### src/rtl/dct_pkg.sv
// rtl/dct_pkg.sv - shared state encoding, default block size and stage-select encoding
package dct_pkg;

  localparam int DCT_DIM_DEFAULT = 8;

  localparam logic STAGE_SEL_ROW = 1'b1;
  localparam logic STAGE_SEL_COL = 1'b0;

  typedef enum logic [1:0] {
    ST_IDLE = 2'd0,
    ST_ROW  = 2'd1,
    ST_COL  = 2'd2,
    ST_DONE = 2'd3
  } dct_state_e;

endpackage

### src/rtl/dct_stage_ctrl_if.sv
// rtl/dct_stage_ctrl_if.sv - control, handshake and transpose-buffer signals of the DCT stage controller
interface dct_stage_ctrl_if import dct_pkg::*; #(
  parameter int DIM   = DCT_DIM_DEFAULT,
  parameter int CNT_W = 16
);
  localparam int AW = $clog2(DIM);

  logic            start;
  logic            abort;
  logic            in_valid;
  logic            in_ready;
  logic            out_valid;
  logic            out_ready;
  logic            stage_sel;
  logic            tbuf_wr_en;
  logic [AW-1:0]   tbuf_wr_addr;
  logic            tbuf_rd_en;
  logic [AW-1:0]   tbuf_rd_addr;
  logic            busy;
  logic            done;
  logic [CNT_W-1:0] blk_cnt;

  modport master (
    output start, abort, in_valid, out_ready,
    input  in_ready, out_valid, stage_sel, tbuf_wr_en, tbuf_wr_addr,
           tbuf_rd_en, tbuf_rd_addr, busy, done, blk_cnt
  );

  modport slave (
    input  start, abort, in_valid, out_ready,
    output in_ready, out_valid, stage_sel, tbuf_wr_en, tbuf_wr_addr,
           tbuf_rd_en, tbuf_rd_addr, busy, done, blk_cnt
  );

endinterface

### src/rtl/dct_beat_counter.sv
// rtl/dct_beat_counter.sv - modulo-DIM beat counter with terminal flag and sticky wrap flag
module dct_beat_counter import dct_pkg::*; #(
  parameter  int DIM = DCT_DIM_DEFAULT,
  localparam int AW  = $clog2(DIM)
) (
  input  logic          clk_i,
  input  logic          rst_n_i,
  input  logic          clr_i,
  input  logic          inc_i,
  output logic [AW-1:0] cnt_o,
  output logic          last_o,
  output logic          full_o
);

  logic [AW-1:0] cnt_q, cnt_d;
  logic          full_q, full_d;

  assign last_o = (cnt_q == AW'(DIM - 1));
  assign cnt_o  = cnt_q;
  assign full_o = full_q;

  // full_o records that all DIM beats were counted, since cnt_q itself wraps back to 0
  always_comb begin
    cnt_d  = cnt_q;
    full_d = full_q;
    if (clr_i) begin
      cnt_d  = '0;
      full_d = 1'b0;
    end else if (inc_i) begin
      cnt_d = cnt_q + 1'b1;
      if (last_o) full_d = 1'b1;
    end
  end

  always_ff @(posedge clk_i or negedge rst_n_i) begin
    if (!rst_n_i) begin
      cnt_q  <= '0;
      full_q <= 1'b0;
    end else begin
      cnt_q  <= cnt_d;
      full_q <= full_d;
    end
  end

endmodule

### src/rtl/dct_stage_ctrl.sv
// rtl/dct_stage_ctrl.sv - row/column sequencing of one DIMxDIM 2-D DCT block through a transpose buffer
// DCT_CTRL_BLK_CNT_EN enables the completed-block counter on blk_cnt.
module dct_stage_ctrl import dct_pkg::*; #(
  parameter int DIM   = DCT_DIM_DEFAULT,
  parameter int CNT_W = 16
) (
  input  logic               HCLK,
  input  logic               HRESETn,
  dct_stage_ctrl_if.slave    bus
);

  localparam int AW = $clog2(DIM);

  dct_state_e    state_q, state_d;
  logic          out_valid_q, out_valid_d;
  logic [AW-1:0] row_cnt, iss_cnt, out_cnt_unused;
  logic          row_last, iss_full, out_last;
  logic          row_full_unused, iss_last_unused, out_full_unused;
  logic          row_inc, row_clr, col_clr, rd_en, out_fire;

  always_comb begin
    state_d     = state_q;
    out_valid_d = out_valid_q;
    row_inc     = (state_q == ST_ROW) && bus.in_valid;
    out_fire    = out_valid_q && bus.out_ready;
    rd_en       = (state_q == ST_COL) && !iss_full && (!out_valid_q || bus.out_ready);
    case (state_q)
      ST_IDLE: if (bus.start) state_d = ST_ROW;
      ST_ROW:  if (row_inc && row_last) state_d = ST_COL;
      ST_COL: begin
        // the read issued this cycle refills the output slot one cycle later
        if (rd_en)         out_valid_d = 1'b1;
        else if (out_fire) out_valid_d = 1'b0;
        if (out_fire && out_last) state_d = ST_DONE;
      end
      ST_DONE: state_d = ST_IDLE;
      default: state_d = ST_IDLE;
    endcase
    if (bus.abort) begin
      state_d     = ST_IDLE;
      out_valid_d = 1'b0;
    end
  end

  always_ff @(posedge HCLK or negedge HRESETn) begin
    if (!HRESETn) begin
      state_q     <= ST_IDLE;
      out_valid_q <= 1'b0;
    end else begin
      state_q     <= state_d;
      out_valid_q <= out_valid_d;
    end
  end

  assign row_clr = bus.abort || (state_q == ST_IDLE);
  assign col_clr = bus.abort || (state_q != ST_COL);

  dct_beat_counter #(.DIM(DIM)) u_row_cnt (
    .clk_i(HCLK), .rst_n_i(HRESETn), .clr_i(row_clr), .inc_i(row_inc),
    .cnt_o(row_cnt), .last_o(row_last), .full_o(row_full_unused)
  );

  dct_beat_counter #(.DIM(DIM)) u_iss_cnt (
    .clk_i(HCLK), .rst_n_i(HRESETn), .clr_i(col_clr), .inc_i(rd_en),
    .cnt_o(iss_cnt), .last_o(iss_last_unused), .full_o(iss_full)
  );

  dct_beat_counter #(.DIM(DIM)) u_out_cnt (
    .clk_i(HCLK), .rst_n_i(HRESETn), .clr_i(col_clr), .inc_i(out_fire),
    .cnt_o(out_cnt_unused), .last_o(out_last), .full_o(out_full_unused)
  );

  assign bus.in_ready     = (state_q == ST_ROW);
  assign bus.out_valid    = out_valid_q;
  assign bus.stage_sel    = (state_q == ST_COL) ? STAGE_SEL_COL : STAGE_SEL_ROW;
  assign bus.tbuf_wr_en   = row_inc;
  assign bus.tbuf_wr_addr = row_cnt;
  assign bus.tbuf_rd_en   = rd_en;
  assign bus.tbuf_rd_addr = iss_cnt;
  assign bus.busy         = (state_q != ST_IDLE);
  assign bus.done         = (state_q == ST_DONE);

`ifdef DCT_CTRL_BLK_CNT_EN
  logic [CNT_W-1:0] blk_cnt_q, blk_cnt_d;

  assign blk_cnt_d = (state_q == ST_DONE) ? blk_cnt_q + 1'b1 : blk_cnt_q;

  always_ff @(posedge HCLK or negedge HRESETn) begin
    if (!HRESETn) blk_cnt_q <= '0;
    else          blk_cnt_q <= blk_cnt_d;
  end

  assign bus.blk_cnt = blk_cnt_q;
`else
  assign bus.blk_cnt = {CNT_W{1'b0}};
`endif

endmodule

### src/flat_wrapper.sv
// flat-port wrapper written by rule: the top's interface ports become plain ports
module dct_stage_ctrl_flat import dct_pkg::*;
#(
  parameter int DIM   = DCT_DIM_DEFAULT,
  parameter int CNT_W = 16
)
  (HCLK, HRESETn, bus_start, bus_abort, bus_in_valid, bus_out_ready, bus_in_ready, bus_out_valid, bus_stage_sel, bus_tbuf_wr_en, bus_tbuf_wr_addr, bus_tbuf_rd_en, bus_tbuf_rd_addr, bus_busy, bus_done, bus_blk_cnt);
  dct_stage_ctrl_if #(.DIM(DIM), .CNT_W(CNT_W)) bus_i ();
  input  logic HCLK;
  input  logic HRESETn;
  input wire logic [$bits(bus_i.start)-1:0] bus_start;
  input wire logic [$bits(bus_i.abort)-1:0] bus_abort;
  input wire logic [$bits(bus_i.in_valid)-1:0] bus_in_valid;
  input wire logic [$bits(bus_i.out_ready)-1:0] bus_out_ready;
  output wire logic [$bits(bus_i.in_ready)-1:0] bus_in_ready;
  output wire logic [$bits(bus_i.out_valid)-1:0] bus_out_valid;
  output wire logic [$bits(bus_i.stage_sel)-1:0] bus_stage_sel;
  output wire logic [$bits(bus_i.tbuf_wr_en)-1:0] bus_tbuf_wr_en;
  output wire logic [$bits(bus_i.tbuf_wr_addr)-1:0] bus_tbuf_wr_addr;
  output wire logic [$bits(bus_i.tbuf_rd_en)-1:0] bus_tbuf_rd_en;
  output wire logic [$bits(bus_i.tbuf_rd_addr)-1:0] bus_tbuf_rd_addr;
  output wire logic [$bits(bus_i.busy)-1:0] bus_busy;
  output wire logic [$bits(bus_i.done)-1:0] bus_done;
  output wire logic [$bits(bus_i.blk_cnt)-1:0] bus_blk_cnt;
  assign bus_i.start = bus_start;
  assign bus_i.abort = bus_abort;
  assign bus_i.in_valid = bus_in_valid;
  assign bus_i.out_ready = bus_out_ready;
  assign bus_in_ready = bus_i.in_ready;
  assign bus_out_valid = bus_i.out_valid;
  assign bus_stage_sel = bus_i.stage_sel;
  assign bus_tbuf_wr_en = bus_i.tbuf_wr_en;
  assign bus_tbuf_wr_addr = bus_i.tbuf_wr_addr;
  assign bus_tbuf_rd_en = bus_i.tbuf_rd_en;
  assign bus_tbuf_rd_addr = bus_i.tbuf_rd_addr;
  assign bus_busy = bus_i.busy;
  assign bus_done = bus_i.done;
  assign bus_blk_cnt = bus_i.blk_cnt;
  dct_stage_ctrl #(.DIM(DIM), .CNT_W(CNT_W)) u_core (.HCLK(HCLK), .HRESETn(HRESETn), .bus(bus_i));
endmodule
### config.mk
export PLATFORM = ihp-sg13g2
export DESIGN_NAME = dct_stage_ctrl_flat
export DESIGN_NICKNAME = d
export VERILOG_FILES = /design/src/rtl/dct_pkg.sv /design/src/rtl/dct_stage_ctrl_if.sv /design/src/rtl/dct_beat_counter.sv /design/src/rtl/dct_stage_ctrl.sv /design/src/flat_wrapper.sv
export SDC_FILE = /design/constraint.sdc
export NUM_CORES = 1
export LEC_CHECK = 0
export ABC_AREA = 1
export BUFFER_PORTS_ARGS = -buffer_cell sg13g2_buf_2
export CAP_MARGIN = 20
export CORE_MARGIN = 22
export CORE_UTILIZATION = 30
export CTS_BUF_LIST = sg13g2_buf_4 sg13g2_buf_8 sg13g2_buf_16
export DETAILED_ROUTE_END_ITERATION = 16
export GPL_TIMING_DRIVEN = 0
export SLEW_MARGIN = 20
export SYNTH_ARGS = -nofsm -noshare
export SYNTH_HDL_FRONTEND = slang
export SYNTH_SLANG_ARGS = --single-unit
### constraint.sdc
create_clock -name HCLK -period 1.2 [get_ports HCLK]
set_clock_uncertainty 0.1 [all_clocks]
set_input_delay 0.24 -clock HCLK [delete_from_list [all_inputs] [get_ports HCLK]]
set_output_delay 0.24 -clock HCLK [all_outputs]
set_load 0.02 [all_outputs]
After elaboration in Yosys (flattened, before gate mapping)
Index checks and enable logic that the tools add are counted.
- flip-flop bits (word level): 13
- latch bits: 0
- memory bits (writable): 0
- bits in read-only memories: 0
- input bits: 6
- output and inout bits: 29
- logic and storage cells: 60
- memories kept: 0
- add/sub/neg operators: 3
- multipliers: 0
- div/mod/pow operators: 0
- order comparisons: 0
- equal/unequal tests: 10
- shift-type cells: 0
- mux-type cells: 19
- bitwise operators: 0
- reductions and logical operators: 22
- operator list (operator ; count):
    2-to-1 mux 3 bit ; 6
    nonzero test 2 bit ; 6
    adder 3 x 1 -> 3 bit, second input constant ; 3
    == test 3 bit, second input constant ; 3
    2-to-1 mux 1 bit ; 8
    2-to-1 mux 2 bit ; 4
    case mux 2 bit (4 select lines) ; 1
    logical AND 1 bit ; 6
    inequality test 3 x 2 -> 1 bit, second input constant ; 2
    == test 2 bit, second input constant ; 2
    AND reduction 2 bit ; 2
    logical OR 1 bit ; 3
    inequality test 3 bit, second input constant ; 1
    AND reduction 3 bit ; 1
    nonzero test 3 bit ; 1
    == test 2 x 1 -> 1 bit, second input constant ; 1
    logical NOT 1 bit ; 2
    logical NOT 2 bit ; 1
    inequality test 2 bit, second input constant ; 1

Logic depth before layout (Yosys ltp)
Gate-level depths: netlist (run 1).
- depth after elaboration: 6
- mapped depth: 7

Modules after synthesis
Synthesis (run 1) repeated with hierarchy kept, for this count alone.
- cells, all modules: 135
- area, all modules: 1707.4 sq um
- modules (own cells, without submodules) (module ; times used ; cells an instance ; area each (sq um) ; sequential area each (sq um)):
    dct_beat_counter ; 3 ; 23 ; 352.0 ; 196.0
    dct_stage_ctrl ; 1 ; 66 ; 651.4 ; 147.0

Least setup slack after synthesis (run 1)
OpenSTA, ideal clock, no wires.
- kind: reg-to-reg
- start: register u_core.state_q[0]
- end: register u_core.u_iss_cnt.cnt_q[2] (netlist: u_core.u_iss_cnt.cnt_o[2])
- arrival time: 0.786 ns
- data required time: 0.977 ns
- setup slack: 0.190 ns
- stages on the path, launching flop included: 6
- buffers on the path: 0
- clock period less this slack: 1.010 ns
- cells stage by stage: dfrbpq_1 > inv_8 > nand2_2 > nor3_2 > a21oi_1 > a21oi_2
- cells in the longest elaborated chain, start to end: 4
- elaborated cells on any way between the ends: 7
- classes of those cells: 2 x eq/ne; 1 x mux; 4 x reduce/logical
- ends and longest elaborated chain (element ; RTL line ; text):
    from (decl) ; dct_stage_ctrl.sv:14 ; dct_state_e state_q, state_d;
    from (signal assigned) ; dct_stage_ctrl.sv:50 ; state_q <= state_d;
    == test 2 bit ; dct_stage_ctrl.sv:26 ; rd_en = (state_q == ST_COL) && !iss_full && (!out_valid_q || bus.out_ready);
    logical AND 1 bit (2 in a row) ; dct_stage_ctrl.sv:26 ;
    net bus_tbuf_rd_en ; flat_wrapper.sv:20 ; output wire logic [$bits(bus_i.tbuf_rd_en)-1:0] bus_tbuf_rd_en;
    nonzero test 2 bit (no line) ; - ;
    to (signal assigned) ; dct_beat_counter.sv:40 ; cnt_q <= cnt_d;
    to (decl) ; dct_beat_counter.sv:15 ; logic [AW-1:0] cnt_q, cnt_d;
The timed path passes the listed nets, and every way through them passes these cells.
A chain may end at the register's enable or synchronous reset.

Final worst setup path (run 1)
- start: register u_core.state_q[0]
- end: output bus_tbuf_wr_en
- cells in the longest elaborated chain, start to end: 2
- ends and longest elaborated chain (element ; RTL line ; text):
    == test 2 x 1 -> 1 bit ; dct_stage_ctrl.sv:24 ; row_inc = (state_q == ST_ROW) && bus.in_valid;
    logical AND 1 bit ; dct_stage_ctrl.sv:24 ;
    to (decl) ; flat_wrapper.sv:18 ; output wire logic [$bits(bus_i.tbuf_wr_en)-1:0] bus_tbuf_wr_en;
Every way passes these cells.

==> results of run 1 <==
==> stage by stage <==
step	power (W)	hold slack, ns	instance area [um^2]	setup WS (ns)
6_report	0.001295	0.1149	1791	0.07869
2_1_floorplan	0.0009660	0.1788	1531	0.1905
3_3_place_gp	0.001087	0.1865	1695	0.1800
3_5_place_dp	0.001096	0.1942	1709	0.1620
4_1_cts	0.001288	0.1102	1765	0.007542
5_1_grt	0.001374	0.1004	1791	0.005842
==> power by group <==
group	internal, W	switching [W]
combinational	0.000153	0.000258
sequential	0.000656	0.0000415
clock	0.0000947	0.0000909
total	0.000904	0.000390
==> timing repair <==
action / 4_1_cts / 5_1_grt
setup endpoints to repair: 1 / 2
setup buffers: 1 / 3
pin swaps: 1 / 1
cloned: 0 / 0
gates resized for setup: 0 / 2
==> registers in the layout, indices dropped and copies added, names as in the netlist <==
signal	flops
u_core.u_out_cnt.cnt_o	3
u_core.u_iss_cnt.full_o	1
u_core.u_iss_cnt.cnt_o	3
u_core.bus.out_valid	1
u_core.state_q	2
u_core.u_row_cnt.cnt_o	3
==> layout by cell type (no fill, tap or decap), drive strengths merged <==
cell type | Yosys | routed
xor2 | 1 | 1
nand3 | 4 | 4
nand3b | 1 | 1
buf | 16 | 43
nor2b | 5 | 5
a21oi | 5 | 5
nand2 | 19 | 19
tielo | 1 | 16
nor3 | 4 | 4
xnor2 | 1 | 1
inv | 12 | 13
dfrbpq | 13 | 13
o21ai | 4 | 4
nor2 | 16 | 16
nand2b | 2 | 2
==> metal layers <==
| layer | vias to the layer above | routed length, um | GRT usage, % |
|---|---|---|---|
| Metal1 | 387 | - | - |
| Metal2 | 264 | 1367 | 7.259 |
| Metal3 | 2 | 1431 | 5.489 |
| Metal4 | 0 | 29 | 0 |
| Metal5 | - | 0 | 0 |
==> cells by family after synthesis <==
logic type,after synthesis,synth area share (%)
AOI/OAI and AO/OA,9,6.122
buffers and inverters,28,13.78
DFF,13,44.77
other,1,0.5102
xor gates and xnor gates,2,2.041
and+or+nand+nor,51,32.78
==> area by class of cell <==
cell class	count	area, um^2
Inverter	12	79.83
Sequential cell	13	640.5
Tie cell	16	116.1
Clock inverter	1	5.443
Fill cell	316	2879
Buffer	16	116.1
Timing Repair Buffer	24	206.8
Multi-Input combinational cell	62	582.4
Clock buffer	3	43.55
==> worst paths after layout <==
check,slack [ns],endpoint
min in group asynchronous,0.31,u_core.u_iss_cnt.cnt_o[1]$_DFFE_PN0P_
max,0.08,bus_tbuf_wr_en
max in group asynchronous,0.60,u_core.u_row_cnt.cnt_o[2]$_DFFE_PN0P_
min reg2reg,0.21,u_core.u_iss_cnt.cnt_o[2]$_DFFE_PN0P_
min,0.11,u_core.bus.out_valid$_DFFE_PN0P_
max reg2reg,0.21,u_core.state_q[0]$_DFFE_PN0P_
==> impl_results.md, run 1 <==
- Outcome: completed
- Area growth from synthesis to layout: 25.89%
- Warnings, synthesis: 1
- GPL Wtd Cong: between 0.5 and 0.6
- Cell variety after synth: 23
- Clock-pin transition on the worst setup and hold timing paths: 0.05 ns
- Crit-path slowest cell: dfrbpq_2
- Fmax: a little under 900 MHz
- Req. time, crit path: between 0.8 and 0.9 ns
- Vias in the first global route: ~650
- Worst min-delay path class: input port to register
- Vias: about 650
- H-tree Lvls: 1
- Tap Cells: 0
- Crit start category: register
- Reg2reg path depth: 7
- Global route overflow: 0
- CTS tree: built
- Syn_area_per_cell: 13.68 um^2
- Num rows: 18
- Die area: 12740 um^2
- CTS root buf: buf_4
- Placed cell count: 139
- Final non-filler cell total: 147
- I/O pin count: 35
- Hold path cells: 2
- Final Hold Viols: 0
- CP Depth: 5
- Clock sink count: 13
- Max-fanout violation count: 0
- Layout Nets: ~150
- First-pass GRT wire length: 4183 um
- Largest net degree at the start of global routing: 9
- RSZ-0062 raised after global routing: false
- Critical-path maximum fanout: 4
- Critical path startpoint: u_core.state_q[0]$_DFFE_PN0P_
- HP Start: bus_abort
- Die Span X: around 110 um
- Clock Tree Buf Depth: 2
- Setup Viol. Count Final: 0
- Synth top cells by count: buf_1, nand2_1, dfrbpq_1, nor2_1, inv_1
- Post-route clock period utilization: approximately 93%
- DRC viols: 0
- Routed Antenna Nets: 0
- Critical Path Max Stage Delay: 0.23 ns
- Post-layout util: 38.35%
- Ranking of synthesized cells by area: dfrbpq_1, buf_1, nand2_1, nor2_1, inv_1
- Crit end category: primary output
- Slew headroom: between 90 and 100%
- Max Cap Viol: 0
- Synth Cell Area: between 1000 and 1500 um^2
- Crit path cell chain: inv_8 > nor2_2 > nand2_2 > inv_1 > buf_2
- Minimum clock period: about 1.1 ns
- Fin Setup TNS: 0 ns
- Cells after Synth: 104
- Initial Util: ~30%
- Gr usage total: approximately 3.1%
- Core ar.: about 4700 um^2
- Critical path type: register to primary output
- PwrDens: 723.1 nW/um^2
- Later-pin clock latency in the skew report: around 0.17 ns
- Top-count cell post-synth: buf_1
- TritonRoute pass-1 iters: 3
- Diode count: 0
- Wirelength per Cell: a little under 20 um
- Die Height: between 100 and 150 um
- Critical path's top delay family: flip-flops
- Area leader, netlist: dfrbpq_1
- Worst Tran Pin Value: between 0.2 and 0.25 ns
- Max Slew Vio Count: 0
- Num CTS Buffers: 3
- Max VDD drop: between 0.004 and 0.005 V
- Hpwl dp: roughly 2400 um
- Crit path arrival time: ~0.78 ns
- Synth top area share: 44.77%
- Hold_buf cts: 0
- IO buf count: 18
- Avg Vias per Cell: 4.442
- WP buf/inv: 3
- DR iter-0 viols: 33
- Final Routed Wirelength: between 2000 and 3000 um
- Register area share after synthesis: 44.77%
- Top_reg_cell synth: dfrbpq_1
- Layout cell share with drive strength beyond 1: between 20% and 30%
- #FFs+latches synth: 13
- Initial antenna violation count: 0
- Reg2Reg Launch Point: u_core.state_q[0]$_DFFE_PN0P_
- Leak Pwr: ~180 nW
Power figures use the tool's default switching activity.
==> inputs of run 2 (changes only) <==
--- a/config.mk
+++ b/config.mk
@@ -8,11 +8,14 @@
 export ABC_AREA = 1
 export BUFFER_PORTS_ARGS = -buffer_cell sg13g2_buf_2
 export CAP_MARGIN = 20
+export CELL_PAD_IN_SITES_DETAIL_PLACEMENT = 0
+export CELL_PAD_IN_SITES_GLOBAL_PLACEMENT = 2
 export CORE_MARGIN = 22
-export CORE_UTILIZATION = 30
-export CTS_BUF_LIST = sg13g2_buf_4 sg13g2_buf_8 sg13g2_buf_16
+export CORE_UTILIZATION = 26
+export CTS_BUF_LIST = sg13g2_buf_16
 export DETAILED_ROUTE_END_ITERATION = 16
 export GPL_TIMING_DRIVEN = 0
+export PLACE_DENSITY_LB_ADDON = 0.1
 export SLEW_MARGIN = 20
 export SYNTH_ARGS = -nofsm -noshare
 export SYNTH_HDL_FRONTEND = slang
==> constraint.sdc (replaced) <==
create_clock -name HCLK -period 1 [get_ports HCLK]
set_clock_uncertainty 0.1 [all_clocks]
set_input_delay 0.2 -clock HCLK [delete_from_list [all_inputs] [get_ports HCLK]]
set_output_delay 0.2 -clock HCLK [all_outputs]
set_load 0.02 [all_outputs]
==> impl_results.md, run 2 (synthesized netlist as in run 1, its figures left out) <==
- Initial antenna violation count: 0 (unchanged)
- Reg2reg path depth: 7 (unchanged)
- Outcome: completed (unchanged)
- Routed Antenna Nets: 0 (unchanged)
- H-tree Lvls: 1 (unchanged)
- HP Start: bus_abort (unchanged)
- Leak Pwr: 213.7 nW (was 183.2 nW)
- Hold path cells: 2 (unchanged)
- Wire length on Metal4: 63 um (was 29 um)
- PwrDens: 1014 nW/um^2 (was 723.1 nW/um^2)
- First-pass GRT wire length: 4428 um (was 4183 um)
- R2r endpoint: u_core.state_q[0]$_DFFE_PN0P_ (unchanged)
- Layout Nets: 162 (was 154)
- Total power: 0.001994 W (was 0.001295 W)
- Crit path cell chain: inv_8 > nor2_2 > nand2_2 > inv_2 > buf_8 (was inv_8 > nor2_2 > nand2_2 > inv_1 > buf_2)
- Initial Util: 26.97% (was 30.46%)
- Wirelength per Cell: 18.72 um (was 19.24 um)
- Worst min-delay path class: input port to register (unchanged)
- Reg2Reg Launch Point: u_core.state_q[0]$_DFFE_PN0P_ (unchanged)
- Max-fanout violation count: 0 (unchanged)
- Worst Tran Pin Value: 0.2379 ns (was 0.2178 ns)
- WP buf/inv: 3 (unchanged)
- Clock sink count: 13 (unchanged)
- Max VDD drop: 0.01196 V (was 0.004632 V)
- Core ar.: 5274 um^2 (was 4670 um^2)
- Setup Viol. Count Final: 0 (unchanged)
- TritonRoute pass-1 iters: 4 (was 3)
- Dpl cell area: 1718 um^2 (was 1709 um^2)
- Critical-path maximum fanout: 4 (unchanged)
- Crit start category: register (unchanged)
- RSZ-0062 raised after global routing: true (was false)
- Slack of the worst reg-to-reg path: 0.06 ns (was 0.21 ns)
- Avg Vias per Cell: 4.335 (was 4.442)
- Cell area after layout: 1967 um^2 (was 1791 um^2)
- Fill count: 355 (was 316)
- Critical path's top delay family: flip-flops (unchanged)
- Vias in the first global route: 732 (was 647)
- Vias: 672 (was 653)
- Area growth from synthesis to layout: 38.27% (was 25.89%)
- DRC viols: 0 (unchanged)
- Final Hold Viols: 0 (unchanged)
- Most frequent cells in the layout: buf_1, buf_2, tielo (unchanged)
- Clock-pin transition on the worst setup and hold timing paths: 0.02 ns (was 0.05 ns)
- Routed length on Metal3: 1308 um (was 1431 um)
- Later-pin clock latency in the skew report: 0.12 ns (was 0.17 ns)
- Crit path arrival time: 0.67 ns (was 0.78 ns)
- Final non-filler cell total: 155 (was 147)
- Critical Path Max Stage Delay: 0.21 ns (was 0.23 ns)
- Most common cell after layout, fill and taps aside: buf_1 (unchanged)
- Die area: 13920 um^2 (was 12740 um^2)
- Post-route clock period utilization: between 90% and 100%
- Diode count: 0 (unchanged)
- Req. time, crit path: 0.70 ns (was 0.86 ns)
- Placed cell count: 139 (unchanged)
- Gr usage total: 3.006% (was 3.134%)
- Final Routed Wirelength: 2901 um (was 2829 um)
- CTS root buf: buf_16 (was buf_4)
- Minimum clock period: around 0.97 ns
- Die Span X: 118.0 um (was 112.9 um)
- Num rows: 19 (was 18)
- Slew headroom: 90.51% (was 91.31%)
- Hpwl dp: 2401 um (was 2380 um)
- Hold Path Sink: u_core.bus.out_valid$_DFFE_PN0P_ (unchanged)
- Clock Tree Buf Depth: 2 (unchanged)
- Fmax: between 1000 and 1500 MHz
- Fin Setup TNS: 0 ns (unchanged)
- CTS tree: built (unchanged)
- Crit end category: primary output (unchanged)
- Layout cell share with drive strength beyond 1: 27.74% (was 27.21%)
- Max Slew Vio Count: 0 (unchanged)
- Num CTS Buffers: 3 (unchanged)
- DR iter-0 viols: 19 (was 33)
- I/O pin count: 35 (unchanged)
- Largest net degree at the start of global routing: 9 (unchanged)
- Metal2 Wirelength: 1529 um (was 1367 um)
- Crit-path slowest cell: dfrbpq_2 (unchanged)
- Die Height: 118.0 um (was 112.9 um)
- Global route overflow: 0 (unchanged)
- GPL Wtd Cong: 0.4931 (was 0.5311)
- IO buf count: 18 (unchanged)
- Max Cap Viol: 0 (unchanged)
- Tap Cells: 0 (unchanged)
- Critical path type: register to primary output (unchanged)
[run 2: cell count changes in the layout (fill, tap and decap cells not counted), sizes merged]
cell  previous run  this run
buf             43        51
[run 2: cell type report]
class	count	area [um^2]	share of cell area, %
flip-flops and latches	13	640.5	32.56
multi-input cells	62	591.5	30.07
clock inverters	1	5.443	0.2768
clock buffers	3	136.1	6.919
inverters	12	81.65	4.151
plain buffers	16	116.1	5.904
tie cells	16	116.1	5.904
repair buffers	32	279.4	14.21
[run 2: timing repair]
| action | 4_1_cts | 5_1_grt |
|---|---|---|
| endpoints found under the hold margin | 0 | 0 |
| setup buffers | 3 | 9 |
| gates resized for setup | 2 | 1 |
| hold buffers | 0 | 0 |
| setup endpoints to repair | 2 | 3 |
| pin swaps | 1 | 3 |
[run 2: worst register-to-register path: stages (launching register included)]
cell	delay, ns
dfrbpq_2	0.20
inv_8	0.03
nand2_2	0.07
buf_1	0.09
nor2_2	0.13
nand2_2	0.10
nand3_1	0.06
nand2_1	0.04
[run 2: stage by stage]
| stage | setup WS (ns) | hold WS, ns | util [%] |
|---|---|---|---|
| 2_1_floorplan | 0.001455 | 0.1527 | - |
| 3_3_place_gp | 0.01246 | 0.1800 | 32.30 |
| 3_5_place_dp | 0.007863 | 0.1848 | 32.58 |
| 4_1_cts | 0.005823 | 0.1310 | 35.98 |
| 5_1_grt | -0.02510 | 0.1391 | 37.29 |
| 6_report | 0.03413 | 0.1330 | 37.29 |
[run 2: power breakdown]
group          switching [W]  internal [W]
Clock               0.000151      0.000440
Sequential         0.0000460      0.000792
Combinational       0.000332      0.000232
[run 2: how the worst max path moves through the flow]
stage	depth (start not counted)	to	start
detailed placement	4	bus_tbuf_rd_en	u_core.state_q[0]$_DFFE_PN0P_
global route	4	bus_tbuf_rd_en	u_core.state_q[0]$_DFFE_PN0P_
CTS	5	bus_tbuf_wr_en	u_core.state_q[0]$_DFFE_PN0P_
floorplan	5	u_core.u_iss_cnt.cnt_o[0]$_DFFE_PN0P_	u_core.state_q[0]$_DFFE_PN0P_
finish	5	bus_tbuf_wr_en	u_core.state_q[0]$_DFFE_PN0P_
global placement	4	bus_tbuf_rd_en	u_core.state_q[0]$_DFFE_PN0P_
[run 2: routing by layer]
layer | share of wire, % | GRT usage [%]
Metal3 | 45 | 5.097
Metal2 | 53 | 7.172
Metal4 | 2.2 | 0
Metal5 | 0 | 0
==> inputs of run 3 (changes only) <==
--- a/config.mk
+++ b/config.mk
@@ -16,6 +16,7 @@
 export DETAILED_ROUTE_END_ITERATION = 16
 export GPL_TIMING_DRIVEN = 0
 export PLACE_DENSITY_LB_ADDON = 0.1
+export SETUP_SLACK_MARGIN = 0.2
 export SLEW_MARGIN = 20
 export SYNTH_ARGS = -nofsm -noshare
 export SYNTH_HDL_FRONTEND = slang
==> impl_results.md, run 3 (synthesized netlist as in run 1, its figures left out) <==
- Die Span X: 118.0 um (unchanged)
- WP buf/inv: 3 (unchanged)
- Vias: 692 (was 672)
- Slew headroom: 90.04% (was 90.51%)
- Fmax: 1057 MHz (was 1035 MHz)
- Area growth from synthesis to layout: 52.30% (was 38.27%)
- Reg2reg path depth: 7 (unchanged)
- TritonRoute pass-1 iters: 4 (unchanged)
- Hold path cells: 2 (unchanged)
- Global route overflow: 0 (unchanged)
- Fill count: 359 (was 355)
- Crit path cell chain: inv_8 > nand2_2 > buf_2 > nor2_2 > buf_8 > nand2b_1 > a21oi_2 (was inv_8 > nor2_2 > nand2_2 > inv_2 > buf_8)
- Max VDD drop: 0.004660 V (was 0.01196 V)
- First-pass GRT wire length: 4939 um (was 4428 um)
- Die area: 13920 um^2 (unchanged)
- Switching Share: 26.68% (was 26.54%)
- PwrDens: 1023 nW/um^2 (was 1014 nW/um^2)
- Total power: 0.002217 W (was 0.001994 W)
- Hold_buf cts: 0 (unchanged)
- Placed cell count: 139 (unchanged)
- Fin Setup TNS: 0 ns (unchanged)
- Critical-path maximum fanout: 5 (was 4)
- Worst Tran Pin Value: 0.2498 ns (was 0.2379 ns)
- Clock Tree Buf Depth: 2 (unchanged)
- Worst min-delay path class: input port to register (unchanged)
- I/O pin count: 35 (unchanged)
- DR iter-0 viols: 19 (unchanged)
- Post-layout util: 41.07% (was 37.29%)
- Crit end category: register (was primary output)
- Clock Power Share: 26.9% (was 29.7%)
- DRC viols: 0 (unchanged)
- Leak Pwr: 204.5 nW (was 213.7 nW)
- H-tree Lvls: 1 (unchanged)
- Clock-pin transition on the worst setup and hold timing paths: 0.02 ns (about the same)
- RSZ-0062 raised after global routing: true (unchanged)
- Largest net degree at the start of global routing: 9 (unchanged)
- Avg Vias per Cell: 4.298 (was 4.335)
- Post-route clock period utilization: 94.59% (was 96.59%)
- Wirelength per Cell: 19.48 um (was 18.72 um)
- Gr usage total: 3.228% (was 3.006%)
- IO buf count: 18 (unchanged)
- Minimum clock period: 0.9459 ns (was 0.9659 ns)
- Final Hold Viols: 0 (unchanged)
- Most frequent cells in the layout: buf_1, buf_2, tielo (unchanged)
- Initial Util: 26.97% (unchanged)
- Tap Cells: 0 (unchanged)
- Later-pin clock latency in the skew report: 0.12 ns (about the same)
- Crit path arrival time: 0.85 ns (was 0.67 ns)
- Critical path type: register to register (was register to primary output)
- Hpwl dp: 2505 um (was 2401 um)
- Layout cell share with drive strength beyond 1: 39.13% (was 27.74%)
- Max Cap Viol: 0 (unchanged)
- CP Depth: 7 (was 5)
- Clock sink count: 13 (unchanged)
- Most common cell after layout, fill and taps aside: buf_1 (unchanged)
- Comb power frac: 35.1% (was 28.3%)
- Crit start category: register (unchanged)
- Diode count: 0 (unchanged)
- Max-fanout violation count: 0 (unchanged)
- Routed Antenna Nets: 0 (unchanged)
- CTS root buf: buf_16 (unchanged)
- P_sw: 0.0005914 W (was 0.0005291 W)
- Vias in the first global route: 785 (was 732)
- Max Slew Vio Count: 0 (unchanged)
- Internal: 0.001625 W (was 0.001464 W)
- Die Height: 118.0 um (unchanged)
- Critical path's top delay family: buffers and inverters (was flip-flops)
- Multi-input combinational cell area: 626.0 um^2 (was 591.5 um^2)
- GPL Wtd Cong: 0.5010 (was 0.4931)
- Num CTS Buffers: 3 (unchanged)
- Reg area: 642.3 um^2 (was 640.5 um^2)
- Final Routed Wirelength: 3137 um (was 2901 um)
- Outcome: completed (unchanged)
- Crit-path slowest cell: dfrbpq_2 (unchanged)
- WHS: 0.1565 ns (was 0.1330 ns)
- Initial antenna violation count: 0 (unchanged)
- Layout Nets: 168 (was 162)
- Critical Path Max Stage Delay: 0.20 ns (was 0.21 ns)
- Req. time, crit path: 0.90 ns (was 0.70 ns)
- Core ar.: 5274 um^2 (unchanged)
- Num rows: 19 (unchanged)
- Final non-filler cell total: 161 (was 155)
- Setup Viol. Count Final: 0 (unchanged)
- Part of the power in registers: 38.0% (was 42.0%)
- CTS tree: built (unchanged)
-- run 3: cell types whose count changed in the layout (fill, tap and decap cells not counted), sizes merged --
| cell | before | now |
|---|---|---|
| buf | 51 | 57 |
-- run 3: worst paths after layout --
| path | startpoint | to | slack, ns |
|---|---|---|---|
| setup / recovery | u_core.state_q[0]$_DFFE_PN0P_ | u_core.u_iss_cnt.cnt_o[2]$_DFFE_PN0P_ | 0.05 |
| hold / removal | bus_abort | u_core.bus.out_valid$_DFFE_PN0P_ | 0.16 |
| setup reg to reg | u_core.state_q[0]$_DFFE_PN0P_ | u_core.u_iss_cnt.cnt_o[2]$_DFFE_PN0P_ | 0.05 |
| hold reg to reg | u_core.u_iss_cnt.cnt_o[2]$_DFFE_PN0P_ | u_core.u_iss_cnt.cnt_o[2]$_DFFE_PN0P_ | 0.19 |
| max in group asynchronous | HRESETn | u_core.state_q[0]$_DFFE_PN0P_ | 0.35 |
| min in group asynchronous | HRESETn | u_core.u_iss_cnt.full_o$_DFFE_PN0P_ | 0.33 |
-- run 3: per-stage QoR --
stage,area (um^2),setup WS [ns]
2_1_floorplan,1550,0.02125
3_3_place_gp,1713,0.003443
3_5_place_dp,1727,0.01807
4_1_cts,2068,0.02828
5_1_grt,2166,0.002980
6_report,2166,0.05413
-- run 3: layout make-up --
| class | count | area share [%] |
|---|---|---|
| Clock buffer | 3 | 6.281 |
| Timing Repair Buffer | 38 | 19.60 |
| Inverter | 12 | 4.606 |
| Multi-Input combinational cell | 62 | 28.89 |
| Buffer | 16 | 5.360 |
| Sequential cell | 13 | 29.65 |
| Tie cell | 16 | 5.360 |
| Clock inverter | 1 | 0.2513 |
-- run 3: repair_timing --
action | CTS | global route
pin swaps | 5 | 7
setup endpoints to repair | 19 | 19
gates resized for setup | 14 | 13
setup buffers | 14 | 4
-- run 3: power groups by stage --
stage | logic, W | registers [W] | clock network, W
after global placement | 0.000487 | 0.000846 | 0
after floorplan | 0.000320 | 0.000853 | 0
after CTS | 0.000662 | 0.000840 | 0.000609
after detailed placement | 0.000487 | 0.000847 | 0
final | 0.000778 | 0.000842 | 0.000596
after global routing | 0.000852 | 0.000850 | 0.000623
-- run 3: routing by layer --
layer   GRT usage [%]  up-vias  wire length (um)
Metal5              0        -                 0
Metal4              0        0                16
Metal3          5.534        2              1406
Metal2          7.621      273              1713
Metal1              -      417                 -
-- run 3: worst reg2reg max path: cells and delay by family (launching register included) --
kind | cells | stage delay, ns
AO/OA/AOI/OAI | 1 | 0.06
flip-flops | 1 | 0.20
buffers and inverters | 3 | 0.24
AND/OR/NAND/NOR | 3 | 0.24
